[src/rtl/traffic_pkg.sv]
// rtl/traffic_pkg.sv - phase encoding, lamp patterns and phase durations for the intersection sequencer
package traffic_pkg;

    typedef enum logic [2:0] {
        NS_G  = 3'd0,
        NS_Y  = 3'd1,
        AR1   = 3'd2,
        EW_G  = 3'd3,
        EW_Y  = 3'd4,
        AR2   = 3'd5,
        NIGHT = 3'd6
    } phase_t;

    // Lamp bit order is {red, yellow, green}
    localparam logic [2:0] LAMP_R   = 3'b100;
    localparam logic [2:0] LAMP_Y   = 3'b010;
    localparam logic [2:0] LAMP_G   = 3'b001;
    localparam logic [2:0] LAMP_OFF = 3'b000;

    function automatic logic [6:0] phase_dur(
        input phase_t s,
        input int     g_ns,
        input int     g_ew,
        input int     t_y,
        input int     t_ar
    );
        case (s)
            NS_G:       return 7'(g_ns);
            EW_G:       return 7'(g_ew);
            NS_Y, EW_Y: return 7'(t_y);
            AR1, AR2:   return 7'(t_ar);
            default:    return 7'd0;
        endcase
    endfunction

    function automatic phase_t next_phase(input phase_t s);
        case (s)
            NS_G:    return NS_Y;
            NS_Y:    return AR1;
            AR1:     return EW_G;
            EW_G:    return EW_Y;
            EW_Y:    return AR2;
            default: return NS_G;
        endcase
    endfunction

endpackage

[src/rtl/traffic_phase_ctrl.sv]
// rtl/traffic_phase_ctrl.sv - two-way intersection phase sequencer with pedestrian shortening and night flash
module traffic_phase_ctrl
    import traffic_pkg::*;
#(
    parameter int G_NS  = 30,
    parameter int G_EW  = 25,
    parameter int T_Y   = 3,
    parameter int T_AR  = 2,
    parameter int MIN_G = 5
) (
    input  logic       clk,
    input  logic       rst,
    input  logic       sec_last,
    input  logic       sec_pre_last,
    input  logic       ped_req,
    input  logic       night_mode,
    output logic       cnt_en,
    output logic [2:0] ns_light,
    output logic [2:0] ew_light,
    output logic [6:0] remain,
    output logic       change_soon,
    output logic       ped_walk
);

    phase_t     state;
    phase_t     state_nx;
    phase_t     succ;
    logic [6:0] remain_nx;
    logic       lit;
    logic       lit_nx;
    logic       ped_pend;
    logic       ped_pend_nx;
    logic [2:0] ns_nx;
    logic [2:0] ew_nx;

    always_ff @(posedge clk) begin
        if (rst) begin
            state  <= AR2;
            remain <= 7'(T_AR);
            lit    <= 1'b1;
        end else begin
            state  <= state_nx;
            remain <= remain_nx;
            lit    <= lit_nx;
        end
    end

    always_comb begin
        state_nx  = state;
        remain_nx = remain;
        lit_nx    = lit;
        succ      = next_phase(state);
        if (sec_last) begin
            if (state == NIGHT) begin
                if (!night_mode) begin
                    state_nx  = AR2;
                    remain_nx = 7'(T_AR);
                end else begin
                    lit_nx = ~lit;
                end
            end else if (remain == 7'd1) begin
                // Night mode is only honoured at the end of an all-red phase
                if ((state == AR1 || state == AR2) && night_mode) begin
                    state_nx  = NIGHT;
                    remain_nx = 7'd0;
                    lit_nx    = 1'b1;
                end else begin
                    state_nx  = succ;
                    remain_nx = phase_dur(succ, G_NS, G_EW, T_Y, T_AR);
                end
            end else if (state == NS_G && ped_pend && remain > 7'(MIN_G)) begin
                remain_nx = 7'(MIN_G);
            end else begin
                remain_nx = remain - 7'd1;
            end
        end
    end

    always_comb begin
        ns_nx = LAMP_R;
        ew_nx = LAMP_R;
        case (state_nx)
            NS_G:  ns_nx = LAMP_G;
            NS_Y:  ns_nx = LAMP_Y;
            EW_G:  ew_nx = LAMP_G;
            EW_Y:  ew_nx = LAMP_Y;
            NIGHT: begin
                ns_nx = lit_nx ? LAMP_Y : LAMP_OFF;
                ew_nx = lit_nx ? LAMP_Y : LAMP_OFF;
            end
            default: ;
        endcase
    end

    // Entering EW_G serves the pending request, so the clear beats a same-cycle press
    assign ped_pend_nx = (state_nx == EW_G && state != EW_G) ? 1'b0 : (ped_pend | ped_req);

    always_ff @(posedge clk) begin
        if (rst) begin
            ns_light <= LAMP_R;
            ew_light <= LAMP_R;
        end else begin
            ns_light <= ns_nx;
            ew_light <= ew_nx;
        end
    end

    always_ff @(posedge clk) begin
        if (rst) begin
            cnt_en      <= 1'b0;
            change_soon <= 1'b0;
            ped_walk    <= 1'b0;
            ped_pend    <= 1'b0;
        end else begin
            cnt_en      <= 1'b1;
            change_soon <= (remain == 7'd1) && sec_pre_last && (state != NIGHT);
            ped_walk    <= (state_nx == EW_G);
            ped_pend    <= ped_pend_nx;
        end
    end

endmodule

[config.mk]
export PLATFORM = ihp-sg13g2
export DESIGN_NAME = traffic_phase_ctrl
export DESIGN_NICKNAME = d
export VERILOG_FILES = /design/src/rtl/traffic_pkg.sv /design/src/rtl/traffic_phase_ctrl.sv
export SDC_FILE = /design/constraint.sdc
export NUM_CORES = 1
export LEC_CHECK = 0
export BUFFER_PORTS_ARGS = -buffer_cell sg13g2_buf_4
export CELL_PAD_IN_SITES_DETAIL_PLACEMENT = 1
export CELL_PAD_IN_SITES_GLOBAL_PLACEMENT = 2
export CORE_MARGIN = 22
export CORE_UTILIZATION = 30
export CTS_CLUSTER_DIAMETER = 60
export DETAILED_ROUTE_END_ITERATION = 7
export PLACE_DENSITY = 0.71
export RECOVER_POWER = 25
export REMOVE_ABC_BUFFERS = 1
export SKIP_CTS_REPAIR_TIMING = 1
export SYNTH_ARGS = -nofsm -noshare
export SYNTH_HDL_FRONTEND = slang
export SYNTH_SLANG_ARGS = --single-unit
[constraint.sdc]
create_clock -name clk -period 1.1 [get_ports clk]
set_input_delay 0 -clock clk [delete_from_list [all_inputs] [get_ports clk]]
set_output_delay 0 -clock clk [all_outputs]
set_load 0.05 [all_outputs]
## Yosys cells after proc, flatten, opt, wreduce, memory -nomap -nowiden

Index checks and enable logic that the tools add are counted.

| cells by class | value |
|---|---|
| add/sub/neg operators | 1 |
| $lt $le $gt $ge | 1 |
| eq/ne operators | 19 |
| mux-type cells | 21 |
| bitwise operators | 2 |
| reduce and logical (&&, ||, !) cells | 14 |

Operator list:

| kind | number |
|---|---|
| 7-bit two-way mux | 4 |
| 3-bit == test (second input constant) | 7 |
| 5-bit case mux with 4 select lines | 1 |
| 3-bit case mux with 3 select lines | 2 |
| 3-bit by 2-bit == test with 1-bit output (second input constant) | 5 |
| 3-bit two-way mux | 5 |
| 3-bit case mux with 5 select lines | 1 |
| 3-bit by 1-bit == test with 1-bit output (second input constant) | 3 |
| 3-bit zero test | 3 |
| 7-bit by 1-bit == test with 1-bit output (second input constant) | 1 |
| 7-bit by 3-bit greater-than comparator with 1-bit output (second input constant) | 1 |
| 7-bit by 1-bit subtractor with 7-bit output (second input constant) | 1 |
| 1-bit logical AND | 6 |
| 1-bit two-way mux | 6 |
| 2-bit OR reduction | 3 |
| 5-bit two-way mux | 1 |
| 3-bit by 2-bit inequality test with 1-bit output (second input constant) | 1 |
| 3-bit inequality test (second input constant) | 1 |
| 2-bit two-way mux | 1 |
| 2-bit inequality test (second input constant) | 1 |
| 2-bit AND reduction | 1 |
| 1-bit logical OR | 1 |
| 1-bit NOT | 1 |
| 1-bit bitwise OR | 1 |

| word-level totals | value |
|---|---|
| register bits | 21 |
| input port bits | 6 |
| output and inout bits | 16 |
| word-level logic and storage cells | 67 |

## Longest topological paths before layout

Gate-level depths: netlist of the first run.

| depth | value |
|---|---|
| word-level depth | 10 |
| depth in mapped cells | 7 |
| mapped depth without buffers | 6 |

## Worst setup path before layout of the first run

OpenSTA, ideal clock, no wires.

| timing path | value |
|---|---|
| kind | register to register |
| start point | register remain[4] |
| end point | register remain[6] |
| setup time | 0.126 ns |
| arrival time | 1.217 ns |
| data required time | 0.974 ns |
| path slack | -0.243 ns |
| cell stages (with the launch flop) | 7 |
| buffers on the path | 0 |
| clock period less this slack | 1.343 ns |
| cells stage by stage | dfrbpq_1 or4_2 a21o_1 a21oi_2 nand4_1 or2_2 a21oi_1 |

| on the way | value |
|---|---|
| word-level cells in the longest chain between the ends | 5 |
| elaborated cells between the ends (all ways) | 7 |
| those cells by class | add/sub (1); order compare (1); eq/ne (1); mux (3); reduce/logical (1) |

RTL lines:

| what | RTL line | RTL |
|---|---|---|
| from (decl) | traffic_phase_ctrl.sv:20 | `output logic [6:0] remain,` |
| from (signal assigned) | traffic_phase_ctrl.sv:39 | `remain <= 7'(T_AR);` |
| from (signal assigned) | traffic_phase_ctrl.sv:43 | `remain <= remain_nx;` |
| 7-bit by 3-bit greater-than comparator with 1-bit output | traffic_phase_ctrl.sv:71 | `end else if (state == NS_G && ped_pend && remain > 7'(MIN_G)) begin` |
| 1-bit logical AND | traffic_phase_ctrl.sv:71 |  |
| 7-bit two-way mux | traffic_phase_ctrl.sv:71 |  |
| 7-bit two-way mux * | traffic_phase_ctrl.sv:61 | `end else if (remain == 7'd1) begin` |
| 7-bit two-way mux * | traffic_phase_ctrl.sv:54 | `if (state == NIGHT) begin` |

Every way passes the cells marked *; elsewhere a longest branch is shown, timed or not.
A chain may end at the register's enable or synchronous reset.

## Worst setup path after layout of the first run

| timing path | value |
|---|---|
| start point | register remain[3] |
| end point | register remain[6] |

Same word-level chain as after synthesis.

==> metrics.log, run 1 <==
INFO  metric tritoncts_num_sinks = 21
INFO  metric synth.top_cells.by_count = dfrbpq_1, a21oi_1, o21ai_1, nand2_1, nor2_1
INFO  metric totalWireLength = 5612 µm
INFO  metric maximum_number_of_pins_on_one_net_before_global_route_repair = 9
INFO  metric vias = 1,383
INFO  metric ys_top_cells_by_area = dfrbpq_1, a21oi_1, o21ai_1, a21o_1, nand2_1
INFO  metric drc_viols = 0
INFO  metric areaGrowthSynthToFinish = 47.95%
INFO  metric cts_htree_levels = 2
INFO  metric coreArea = 7105 µm²
INFO  metric hold_viol = 5
INFO  metric synth_compound_area_share = 20.95%
INFO  metric timing.max_cap.violations = 0
INFO  metric critical_path_required = 1.17 ns
INFO  metric cts_root_buf = buf_4
INFO  metric maxSlewHeadroom = 91.19%
INFO  metric worstSetupPathType = reg -> reg
INFO  metric yosys.area.top_type = dfrbpq_1
INFO  metric min_delay_src = rst
INFO  metric place_hpwl = 4185 µm
INFO  metric chip_height = 130.0 µm
INFO  metric p_leak = 226.2 nW
INFO  metric critPathLaunchType = flop
INFO  metric synth_seq_area_share = 46.40%
INFO  metric detail_route.vias_per_cell = 5.402
INFO  metric hold_ws = -0.04458 ns
INFO  metric number_of_global_route_vias_before_repair = 1,414
INFO  metric finalSetupViolations = 17
INFO  metric p_int = 1.337 mW
INFO  metric min_path_cells = 2
INFO  metric antenna_cells_inserted = 0
INFO  metric yosysWarnings = 1
INFO  metric critPathCaptureType = flop
INFO  metric dp_worst_setup_slack = -0.2646 ns
INFO  metric synth-simple-area-share = 27.82%
INFO  metric synth_area_per_cell = 15.29 µm²
INFO  metric drt_first_pass_iters = 4
INFO  metric final_nets = 261
INFO  metric floorplan.io_pins = 22
INFO  metric grt_antenna_before_repair = 0
INFO  metric grt_pass1_wl = 8755 µm
INFO  metric die_w = 130.0 µm
INFO  metric period_share = 119.3%
INFO  metric synthDistinctLibCells = 28
INFO  metric synth_top_flop_cell = dfrbpq_1
INFO  metric worst_slack = -0.2123 ns
INFO  metric hold_path.class = in -> reg
INFO  metric setup_total_negative_slack = -2.579 ns
INFO  metric r2r_cells = 8
INFO  metric taps = 0
INFO  metric worst_slew_pin_slew = 0.2208 ns
INFO  metric worst_r2r_startpoint = remain[3]
INFO  metric placementRows = 22
INFO  metric worst_setup_hold_path_clk_slew = 0.05 ns
INFO  metric initial_core_util = 31.21%
INFO  metric drt_first_iter_violations = 82
INFO  metric power_density_relative_to_cell_area = 519.7 nW/µm²
INFO  metric power.combinational.fraction = 17.0%
INFO  metric synthesis.instances = 145
INFO  metric post_route_cells_drive_above_1_share = 23.44%
INFO  metric reg2reg_to = remain[6]
INFO  metric worst_ep_arrival_time = 1.39 ns
INFO  metric placed_cells = 233
INFO  metric netlist.area_leader.share = 46.40%
INFO  metric run_status = complete, but fails checks
INFO  metric most_frequent_cell_after_synthesis = dfrbpq_1
INFO  metric path_max_fanout = 3
INFO  metric min_delay_worst_endpoint = state[1]
INFO  metric combinational_family_with_the_most_area_after_synthesis = simple AND/OR/NAND/NOR gates
INFO  metric floorplan.die_area = 16,890 µm²
INFO  metric routabilityCongestion = 0.4845
INFO  metric place.port_buffers = 21
INFO  metric r2r_setup_slack = -0.21 ns
INFO  metric gr-usage-all-layers = 4.492%
INFO  metric mappedNetlistArea = 2217 µm²
INFO  metric minimum_clock_period_after_layout = 1.312 ns
INFO  metric max-clock-path-buffers = 2
INFO  metric power.switching = 367.4 µW
INFO  metric share_seq_of_total_power = 61.7%
INFO  metric cts_tree = built
INFO  metric slew_viol_final = 0
INFO  metric yosys-mux-area-fraction = 0.9002%
INFO  metric finalClockSkew = 0.006036 ns
INFO  metric yosys.area_share.xor_xnor = 0%
INFO  metric rsz0062_at_grt = true
INFO  metric grt.overflow.total = 0
INFO  metric drv_fanout = 0
INFO  metric post_layout_nonfiller_instances = 256
INFO  metric clock.fmax = 762.0 MHz
INFO  metric cts-buffers-inserted = 5
INFO  metric route.detailed.wl_per_inst = 21.92 µm
INFO  metric switching_share = 21.55%
INFO  metric peakVddDrop = 0.003232 V
INFO  metric register_bit_total_from_synthesis = 21
INFO  metric worst_skew_pair.late_latency = 0.19 ns
INFO  metric violations = hold timing, setup timing
INFO  metric final_antenna_net_count = 0
INFO  metric pwr-share-clk = 21.3%
power by group through the flow:
stage	Clock, mW	Sequential (mW)	Combinational [mW]
6_report	0.363	1.05	0.289
3_5_place_dp	0	1.06	0.257
5_1_grt	0.411	1.05	0.318
2_1_floorplan	0	1.11	0.0998
4_1_cts	0.381	1.05	0.260
3_3_place_gp	0	1.06	0.252
registers in the layout (all words and copies together), names as in the netlist:
signal / count
remain: 7
ew_light: 3
ns_light: 3
state: 3
change_soon: 1
cnt_en: 1
lit: 1
ped_pend: 1
ped_walk: 1
critical path, cell delays in order (launching register included):
cell	delay (ns)
dfrbpq_2	0.20
buf_1	0.06
or4_2	0.21
buf_1	0.09
a21o_1	0.14
a21oi_2	0.10
nand4_1	0.15
or2_2	0.17
a21oi_2	0.07
area by class of cell:
type | count | area (µm²)
fill | 544 | 3825
multi-input combinational | 111 | 1145
sequential | 21 | 1036
timing repair buffer | 88 | 820.1
tie | 21 | 152.4
clock buffer | 5 | 72.58
inverter | 7 | 38.10
clock inverter | 3 | 16.33
kinds of logic after synthesis:
group / after synthesis
AOI/OAI and AO/OA: 45
buffers and inverters: 12
DFF: 21
muxes: 1
other: 1
and+or+nand+nor: 65
worst max path at each step:
stage                             end       from  depth (start not counted)  slack, ns
after floorplan           ns_light[1]  remain[4]                          6      -0.24
after global placement    ns_light[1]  remain[6]                          7      -0.26
after detailed placement  ns_light[1]  remain[6]                          6      -0.26
after CTS                 ns_light[1]  remain[6]                          6      -0.32
after global routing      ew_light[1]  remain[5]                          8      -0.32
final                       remain[6]  remain[3]                          8      -0.21
layer usage:
| metal | vias up | routed length (µm) | track usage, % |
|---|---|---|---|
| Metal1 | 735 | - | - |
| Metal2 | 628 | 3042 | 11.43 |
| Metal3 | 20 | 2364 | 7.073 |
| Metal4 | 0 | 205 | 0 |
| Metal5 | - | 0 | 0 |
per-stage QoR:
stage | util [%] | hold slack, ns | total power [mW] | instance area (µm²)
after global routing | 46.17 | -0.05386 | 1.782 | 3280
after CTS | 43.82 | -0.05028 | 1.689 | 3114
after global placement | 42.57 | 0.1630 | 1.314 | 3025
final | 46.17 | -0.04458 | 1.705 | 3280
after detailed placement | 42.57 | 0.1645 | 1.320 | 3025
after floorplan | - | 0.05272 | 1.206 | 2321
layout by cell type (no fill, tap or decap), drive strengths merged, types with 3 or more instances in the layout:
master,synthesis,routed
nand2b,4,4
nand3,5,5
a21o,8,8
o21ai,15,15
nor4,5,5
nand3b,3,3
nor2,10,10
or2,4,4
dfrbpq,21,21
a21oi,17,17
and2,4,4
tiehi,1,21
nor2b,8,8
inv,7,10
nand4,4,4
buf,5,92
nand2,13,13
a22oi,3,3
Power figures use the tool's default switching activity.
==> run 2, diff against run 1 <==
Settings changed: CORE_ASPECT_RATIO set to 0.8.
==> metrics.log, run 2 (synthesis results as in run 1) <==
INFO  metric run_status = complete, but fails checks
INFO  metric violations = setup timing
INFO  metric antenna_cells_inserted = 0 (unchanged)
INFO  metric routabilityCongestion = 0.4602 (-5.0%)
INFO  metric slew_viol_final = 0 (unchanged)
INFO  metric min_path_cells = 3 (+1)
INFO  metric power_density_relative_to_cell_area = 519.0 nW/µm² (-0.14%)
INFO  metric period_share = 116.0% (-3.3 points)
INFO  metric p_int = 1.335 mW (-0.15%)
INFO  metric gr-usage-metal3 = 7.214% (+0.14 points)
INFO  metric clock.fmax = 783.9 MHz (+2.9%)
INFO  metric timing.max_cap.violations = 0 (unchanged)
INFO  metric place_hpwl = 4317 µm (+3.2%)
INFO  metric switching_share = 20.99% (-0.56 points)
INFO  metric areaGrowthSynthToFinish = 46.89%
INFO  metric drt_first_pass_iters = 4 (unchanged)
INFO  metric groute.layer.metal2.usage = 11.82% (+0.39 points)
INFO  metric max-clock-path-buffers = 2 (unchanged)
INFO  metric post_route_cells_drive_above_1_share = 24.39% (+0.95 points)
INFO  metric drc_viols = 0 (unchanged)
INFO  metric route.detailed.wl_per_inst = 21.72 µm (-0.92%)
INFO  metric worstSetupPathType = reg -> reg
INFO  metric grt_pass1_wl = 8683 µm (-0.82%)
INFO  metric initial_core_util = 30.55% (-0.66 points)
INFO  metric minimum_clock_period_after_layout = 1.276 ns (-0.03658 ns)
INFO  metric critical_path_required = 1.17 ns (about the same)
INFO  metric critPathLaunchType = flop
INFO  metric cts_htree_levels = 2 (unchanged)
INFO  metric path_buf_inv = 3 (+1)
INFO  metric mostFrequentLayoutCells = buf_1, buf_4, tiehi, dfrbpq_1, o21ai_1
INFO  metric rsz0062_at_grt = true
INFO  metric worst_path_max_delay_cell = dfrbpq_2
INFO  metric worst_skew_pair.late_latency = 0.19 ns (about the same)
INFO  metric detail_route.vias_per_cell = 5.374 (-0.52%)
INFO  metric grt.overflow.total = 0 (unchanged)
INFO  metric place.port_buffers = 21 (unchanged)
INFO  metric power.combinational.fraction = 16.7% (-0.3 points)
INFO  metric finalPower = 1.690 mW (-0.86%)
INFO  metric max_flop_register = remain
INFO  metric power.switching = 354.8 µW (-3.4%)
INFO  metric vias = 1,322 (-4.4%)
INFO  metric finalClockSkew = 0.007143 ns (+0.001106 ns)
INFO  metric maximum_number_of_pins_on_one_net_before_global_route_repair = 9 (unchanged)
INFO  metric worst_slew_pin_slew = 0.2209 ns (+0.0001101 ns)
INFO  metric critPathCaptureType = flop
INFO  metric top_usage_layer = Metal2
INFO  metric peakVddDrop = 0.005596 V (+73%)
INFO  metric die_w = 140.1 µm (+7.8%)
INFO  metric placementRows = 20 (-9.1%)
INFO  metric hold_viol = 0 (-5)
INFO  metric r2r_cells = 8 (unchanged)
INFO  metric drv_fanout = 0 (unchanged)
INFO  metric coreArea = 7258 µm² (+2.1%)
INFO  metric worst_slack = -0.1757 ns (+0.03658 ns)
INFO  metric postPlaceCellArea = 3014 µm² (-0.36%)
INFO  metric tritoncts_num_sinks = 21 (unchanged)
INFO  metric number_of_global_route_vias_before_repair = 1,406 (-0.57%)
INFO  metric finish.instance_area = 3257 µm² (-0.72%)
INFO  metric hold_path.class = in -> reg
INFO  metric r2r_setup_slack = -0.18 ns (+0.04 ns)
INFO  metric crit_path_max_incr_delay = 0.21 ns (about the same)
INFO  metric maxSlewHeadroom = 91.19% (about the same)
INFO  metric pwr-share-clk = 21.0% (-0.3 points)
INFO  metric layout.cells.most_common = buf_1
INFO  metric cts_tree = built
INFO  metric dp_worst_setup_slack = -0.2258 ns (+0.03880 ns)
INFO  metric taps = 0 (unchanged)
INFO  metric hold_ws = 0.01067 ns (+0.05524 ns)
INFO  metric cts-buffers-inserted = 5 (unchanged)
INFO  metric critPathTopFamily = simple AND/OR/NAND/NOR gates
INFO  metric grt_antenna_before_repair = 0 (unchanged)
INFO  metric final_nets = 251 (-3.8%)
INFO  metric finalSetupViolations = 16 (-1)
INFO  metric p_leak = 242.7 nW (+7.3%)
INFO  metric share_seq_of_total_power = 62.3% (+0.6 points)
INFO  metric number_of_flip_flops_under_the_largest_register_name = 7 (unchanged)
INFO  metric groute.layer.metal4.usage = 0% (unchanged)
INFO  metric drt_first_iter_violations = 38 (-54%)
INFO  metric path_depth = 8 (unchanged)
INFO  metric path_max_fanout = 8 (+5)
INFO  metric chip_height = 120.9 µm (-7.0%)
INFO  metric cts_root_buf = buf_4
INFO  metric worst_setup_hold_path_clk_slew = 0.05 ns (about the same)
INFO  metric path_cells = nor4_2, nand4_1, buf_2, buf_1, o21ai_1, buf_8, nand4_1, a21oi_2
INFO  metric final_antenna_net_count = 0 (unchanged)
INFO  metric worst_ep_arrival_time = 1.35 ns (-0.04 ns)
INFO  metric floorplan.io_pins = 22 (unchanged)
INFO  metric critical-path-top-cell-by-count = nand4_1
INFO  metric totalWireLength = 5343 µm (-4.8%)
INFO  metric floorplan.die_area = 16,940 µm² (+0.28%)
INFO  metric gr-usage-all-layers = 4.596% (+0.10 points)
## run 2: cell count changes in the layout (fill, tap and decap cells not counted), sizes merged
cell	before	now
dlygate4sd3	1	2
buf	92	81
## run 2: routing by layer
metal | wire (µm) | share of wire, %
Metal5 | 0 | 0
Metal4 | 34 | 0.64
Metal3 | 2421 | 45
Metal2 | 2887 | 54
## run 2: path summary, 6_finish.rpt
| kind | from | to |
|---|---|---|
| worst max-delay path | remain[3] | ns_light[1] |
| worst max register to register | remain[3] | ns_light[1] |
| worst min register to register | ped_pend | ped_pend |
| worst min-delay path | sec_last | remain[2] |
## run 2: cell type report
| cell class | instances | area (µm²) |
|---|---|---|
| fill | 540 | 4001 |
| multi-input combinational | 111 | 1168 |
| sequential | 21 | 1034 |
| timing repair buffer | 78 | 772.9 |
| tie | 21 | 152.4 |
| clock buffer | 5 | 72.58 |
| inverter | 7 | 39.92 |
| clock inverter | 3 | 16.33 |
## run 2: through the flow
stage	setup TNS [ns]	util [%]	instances
3_5_place_dp	-2.117	41.53	231
6_report	-1.606	44.88	246
3_3_place_gp	-1.339	41.53	231
5_1_grt	-3.088	44.88	246
4_1_cts	-2.448	42.75	239
2_1_floorplan	-2.746	-	160
## run 2: power groups by stage
stage	combinational [mW]	clock [mW]	sequential, mW
after floorplan	0.0998	0	1.11
after global placement	0.257	0	1.06
after detailed placement	0.260	0	1.06
after CTS	0.261	0.378	1.05
after global routing	0.310	0.409	1.05
final	0.282	0.356	1.05
## run 2: worst reg2reg max path: cells and delay by family (launching register included)
family | cells | stage delay [ns]
AND/OR/NAND/NOR | 3 | 0.42
buffers and inverters | 3 | 0.31
AO/OA/AOI/OAI | 2 | 0.22
flip-flops | 1 | 0.21
==> run 3, diff against run 2 <==
Settings changed: MAX_ROUTING_LAYER set to Metal4.
==> metrics.log, run 3 (synthesis results as in run 1) <==
INFO  metric vias = 1,318 (-0.30%)
INFO  metric mostFrequentLayoutCells = buf_1, buf_4, tiehi, dfrbpq_1, o21ai_1
INFO  metric worstSetupPathType = reg -> reg
INFO  metric maximum_number_of_pins_on_one_net_before_global_route_repair = 9 (unchanged)
INFO  metric maxSlewHeadroom = 91.19% (unchanged)
INFO  metric number_of_flip_flops_under_the_largest_register_name = 7 (unchanged)
INFO  metric coreArea = 7258 µm² (unchanged)
INFO  metric gr-usage-all-layers = 6.440% (+1.8 points)
INFO  metric cts_htree_levels = 2 (unchanged)
INFO  metric p_leak = 242.7 nW (unchanged)
INFO  metric fill_cells = 540 (unchanged)
INFO  metric finalSetupViolations = 16 (unchanged)
INFO  metric areaGrowthSynthToFinish = 46.89% (unchanged)
INFO  metric timing.max_cap.violations = 0 (unchanged)
INFO  metric drt_first_iter_violations = 43 (+13%)
INFO  metric worst_slew_pin_slew = 0.2209 ns (unchanged)
INFO  metric path_cells = nor4_2, nand4_1, buf_2, buf_1, o21ai_1, buf_8, nand4_1, a21oi_2
INFO  metric detail_route.vias_per_cell = 5.358 (-0.30%)
INFO  metric minimum_clock_period_after_layout = 1.265 ns (-0.01025 ns)
INFO  metric number_of_global_route_vias_before_repair = 1,414 (+0.57%)
INFO  metric taps = 0 (unchanged)
INFO  metric worst_path_max_delay_cell = dfrbpq_2
INFO  metric grt.overflow.total = 0 (unchanged)
INFO  metric antenna_cells_inserted = 0 (unchanged)
INFO  metric critPathLaunchType = flop
INFO  metric violations = setup timing
INFO  metric top_metal_used = Metal4
INFO  metric ff_latch_area = 1034 µm² (unchanged)
INFO  metric cts_root_buf = buf_4
INFO  metric post_layout_nonfiller_instances = 246 (unchanged)
INFO  metric grt_antenna_before_repair = 0 (unchanged)
INFO  metric finish.utilization = 44.88% (unchanged)
INFO  metric rsz0062_at_grt = true
INFO  metric final_nets = 251 (unchanged)
INFO  metric tritoncts_num_sinks = 21 (unchanged)
INFO  metric route.detailed.wl_per_inst = 21.66 µm (-0.26%)
INFO  metric critical-path-top-cell-by-count = nand4_1
INFO  metric critPathCaptureType = flop
INFO  metric final_antenna_net_count = 0 (unchanged)
INFO  metric floorplan.die_area = 16,940 µm² (unchanged)
INFO  metric grt_pass1_wl = 8690 µm (about the same)
INFO  metric die_w = 140.1 µm (unchanged)
INFO  metric path_max_fanout = 8 (unchanged)
INFO  metric finalClockSkew = 0.007853 ns (+0.0007108 ns)
INFO  metric period_share = 115.0% (-0.93 points)
INFO  metric crit_path_max_incr_delay = 0.21 ns (about the same)
INFO  metric worst_ep_arrival_time = 1.34 ns (about the same)
INFO  metric drv_fanout = 0 (unchanged)
INFO  metric slew_viol_final = 0 (unchanged)
INFO  metric placed_cells = 231 (unchanged)
INFO  metric worst_slack = -0.1654 ns (+0.01026 ns)
INFO  metric area_of_the_multi_input_gates = 1168 µm² (unchanged)
INFO  metric peakVddDrop = 0.005632 V (+0.64%)
INFO  metric placementRows = 20 (unchanged)
INFO  metric drt_first_pass_iters = 4 (unchanged)
INFO  metric hold_viol = 0 (unchanged)
INFO  metric place_hpwl = 4317 µm (unchanged)
INFO  metric critical_path_required = 1.17 ns (about the same)
INFO  metric initial_core_util = 30.55% (unchanged)
INFO  metric layout.cells.most_common = buf_1
INFO  metric hold_ws = 0.01161 ns (+0.0009463 ns)
INFO  metric metal4_routed_length = 51 µm (+50%)
INFO  metric clock.fmax = 790.2 MHz (+0.81%)
INFO  metric totalWireLength = 5329 µm (-0.26%)
INFO  metric setup_total_negative_slack = -1.564 ns (+0.04255 ns)
INFO  metric worst_setup_hold_path_clk_slew = 0.05 ns (about the same)
INFO  metric routabilityCongestion = 0.5627 (+22%)
INFO  metric chip_height = 120.9 µm (unchanged)
INFO  metric run_status = complete, but fails checks
INFO  metric cts_tree = built
INFO  metric wl_metal2 = 2864 µm (-0.80%)
INFO  metric max-clock-path-buffers = 2 (unchanged)
INFO  metric worst_skew_pair.late_latency = 0.19 ns (about the same)
INFO  metric hold_path.class = in -> reg
INFO  metric post_route_cells_drive_above_1_share = 24.39% (unchanged)
INFO  metric drc_viols = 0 (unchanged)
INFO  metric place.port_buffers = 21 (unchanged)
INFO  metric cts-buffers-inserted = 5 (unchanged)
INFO  metric wl_metal3 = 2413 µm (-0.33%)
INFO  metric power_density_relative_to_cell_area = 518.4 nW/µm² (-0.11%)
INFO  metric max_flop_register = remain
INFO  metric floorplan.io_pins = 22 (unchanged)
[run 3: cell counts in the layout (fill, tap and decap cells not counted)]
No cell type changed its count.
[run 3: worst paths after layout]
kind | start | end | slack [ns] | cells past startpoint
setup / recovery | remain[3] | ns_light[1] | -0.17 | 8
hold / removal | sec_last | remain[2] | 0.01 | 3
setup reg to reg | remain[3] | ns_light[1] | -0.17 | 8
hold reg to reg | ped_pend | ped_pend | 0.35 | 2
[run 3: layout make-up]
type / instances / area share, %
Clock buffer: 5 / 2.228
Clock inverter: 3 / 0.5014
Inverter: 7 / 1.226
Multi-Input combinational cell: 111 / 35.88
Sequential cell: 21 / 31.75
Tie cell: 21 / 4.680
Timing Repair Buffer: 78 / 23.73
[run 3: routing by layer]
layer | vias to the layer above | global-route usage [%]
Metal5 | - | -
Metal4 | 0 | 0
Metal3 | 9 | 7.214
Metal2 | 596 | 11.82
Metal1 | 713 | -
[run 3: critical path: cells and delay by family, from the launching register on]
family                 cells  cell delay (ns)
buffers and inverters      3             0.31
and+or+nand+nor            3             0.42
DFF                        1             0.21
AOI/OAI and AO/OA          2             0.22
[run 3: metrics by stage]
stage          area, µm²  setup WS, ns  power (mW)
2_1_floorplan       2321       -0.2396       1.206
3_3_place_gp        3014       -0.1310       1.318
3_5_place_dp        3014       -0.2258       1.323
4_1_cts             3103       -0.2298       1.689
5_1_grt             3257       -0.2669       1.773
6_report            3257       -0.1654       1.688
[run 3: where the power goes]
group	internal [mW]	switching (mW)	total (mW)
Sequential	1.04	0.0145	1.05
Clock	0.176	0.179	0.354
Combinational	0.121	0.160	0.281
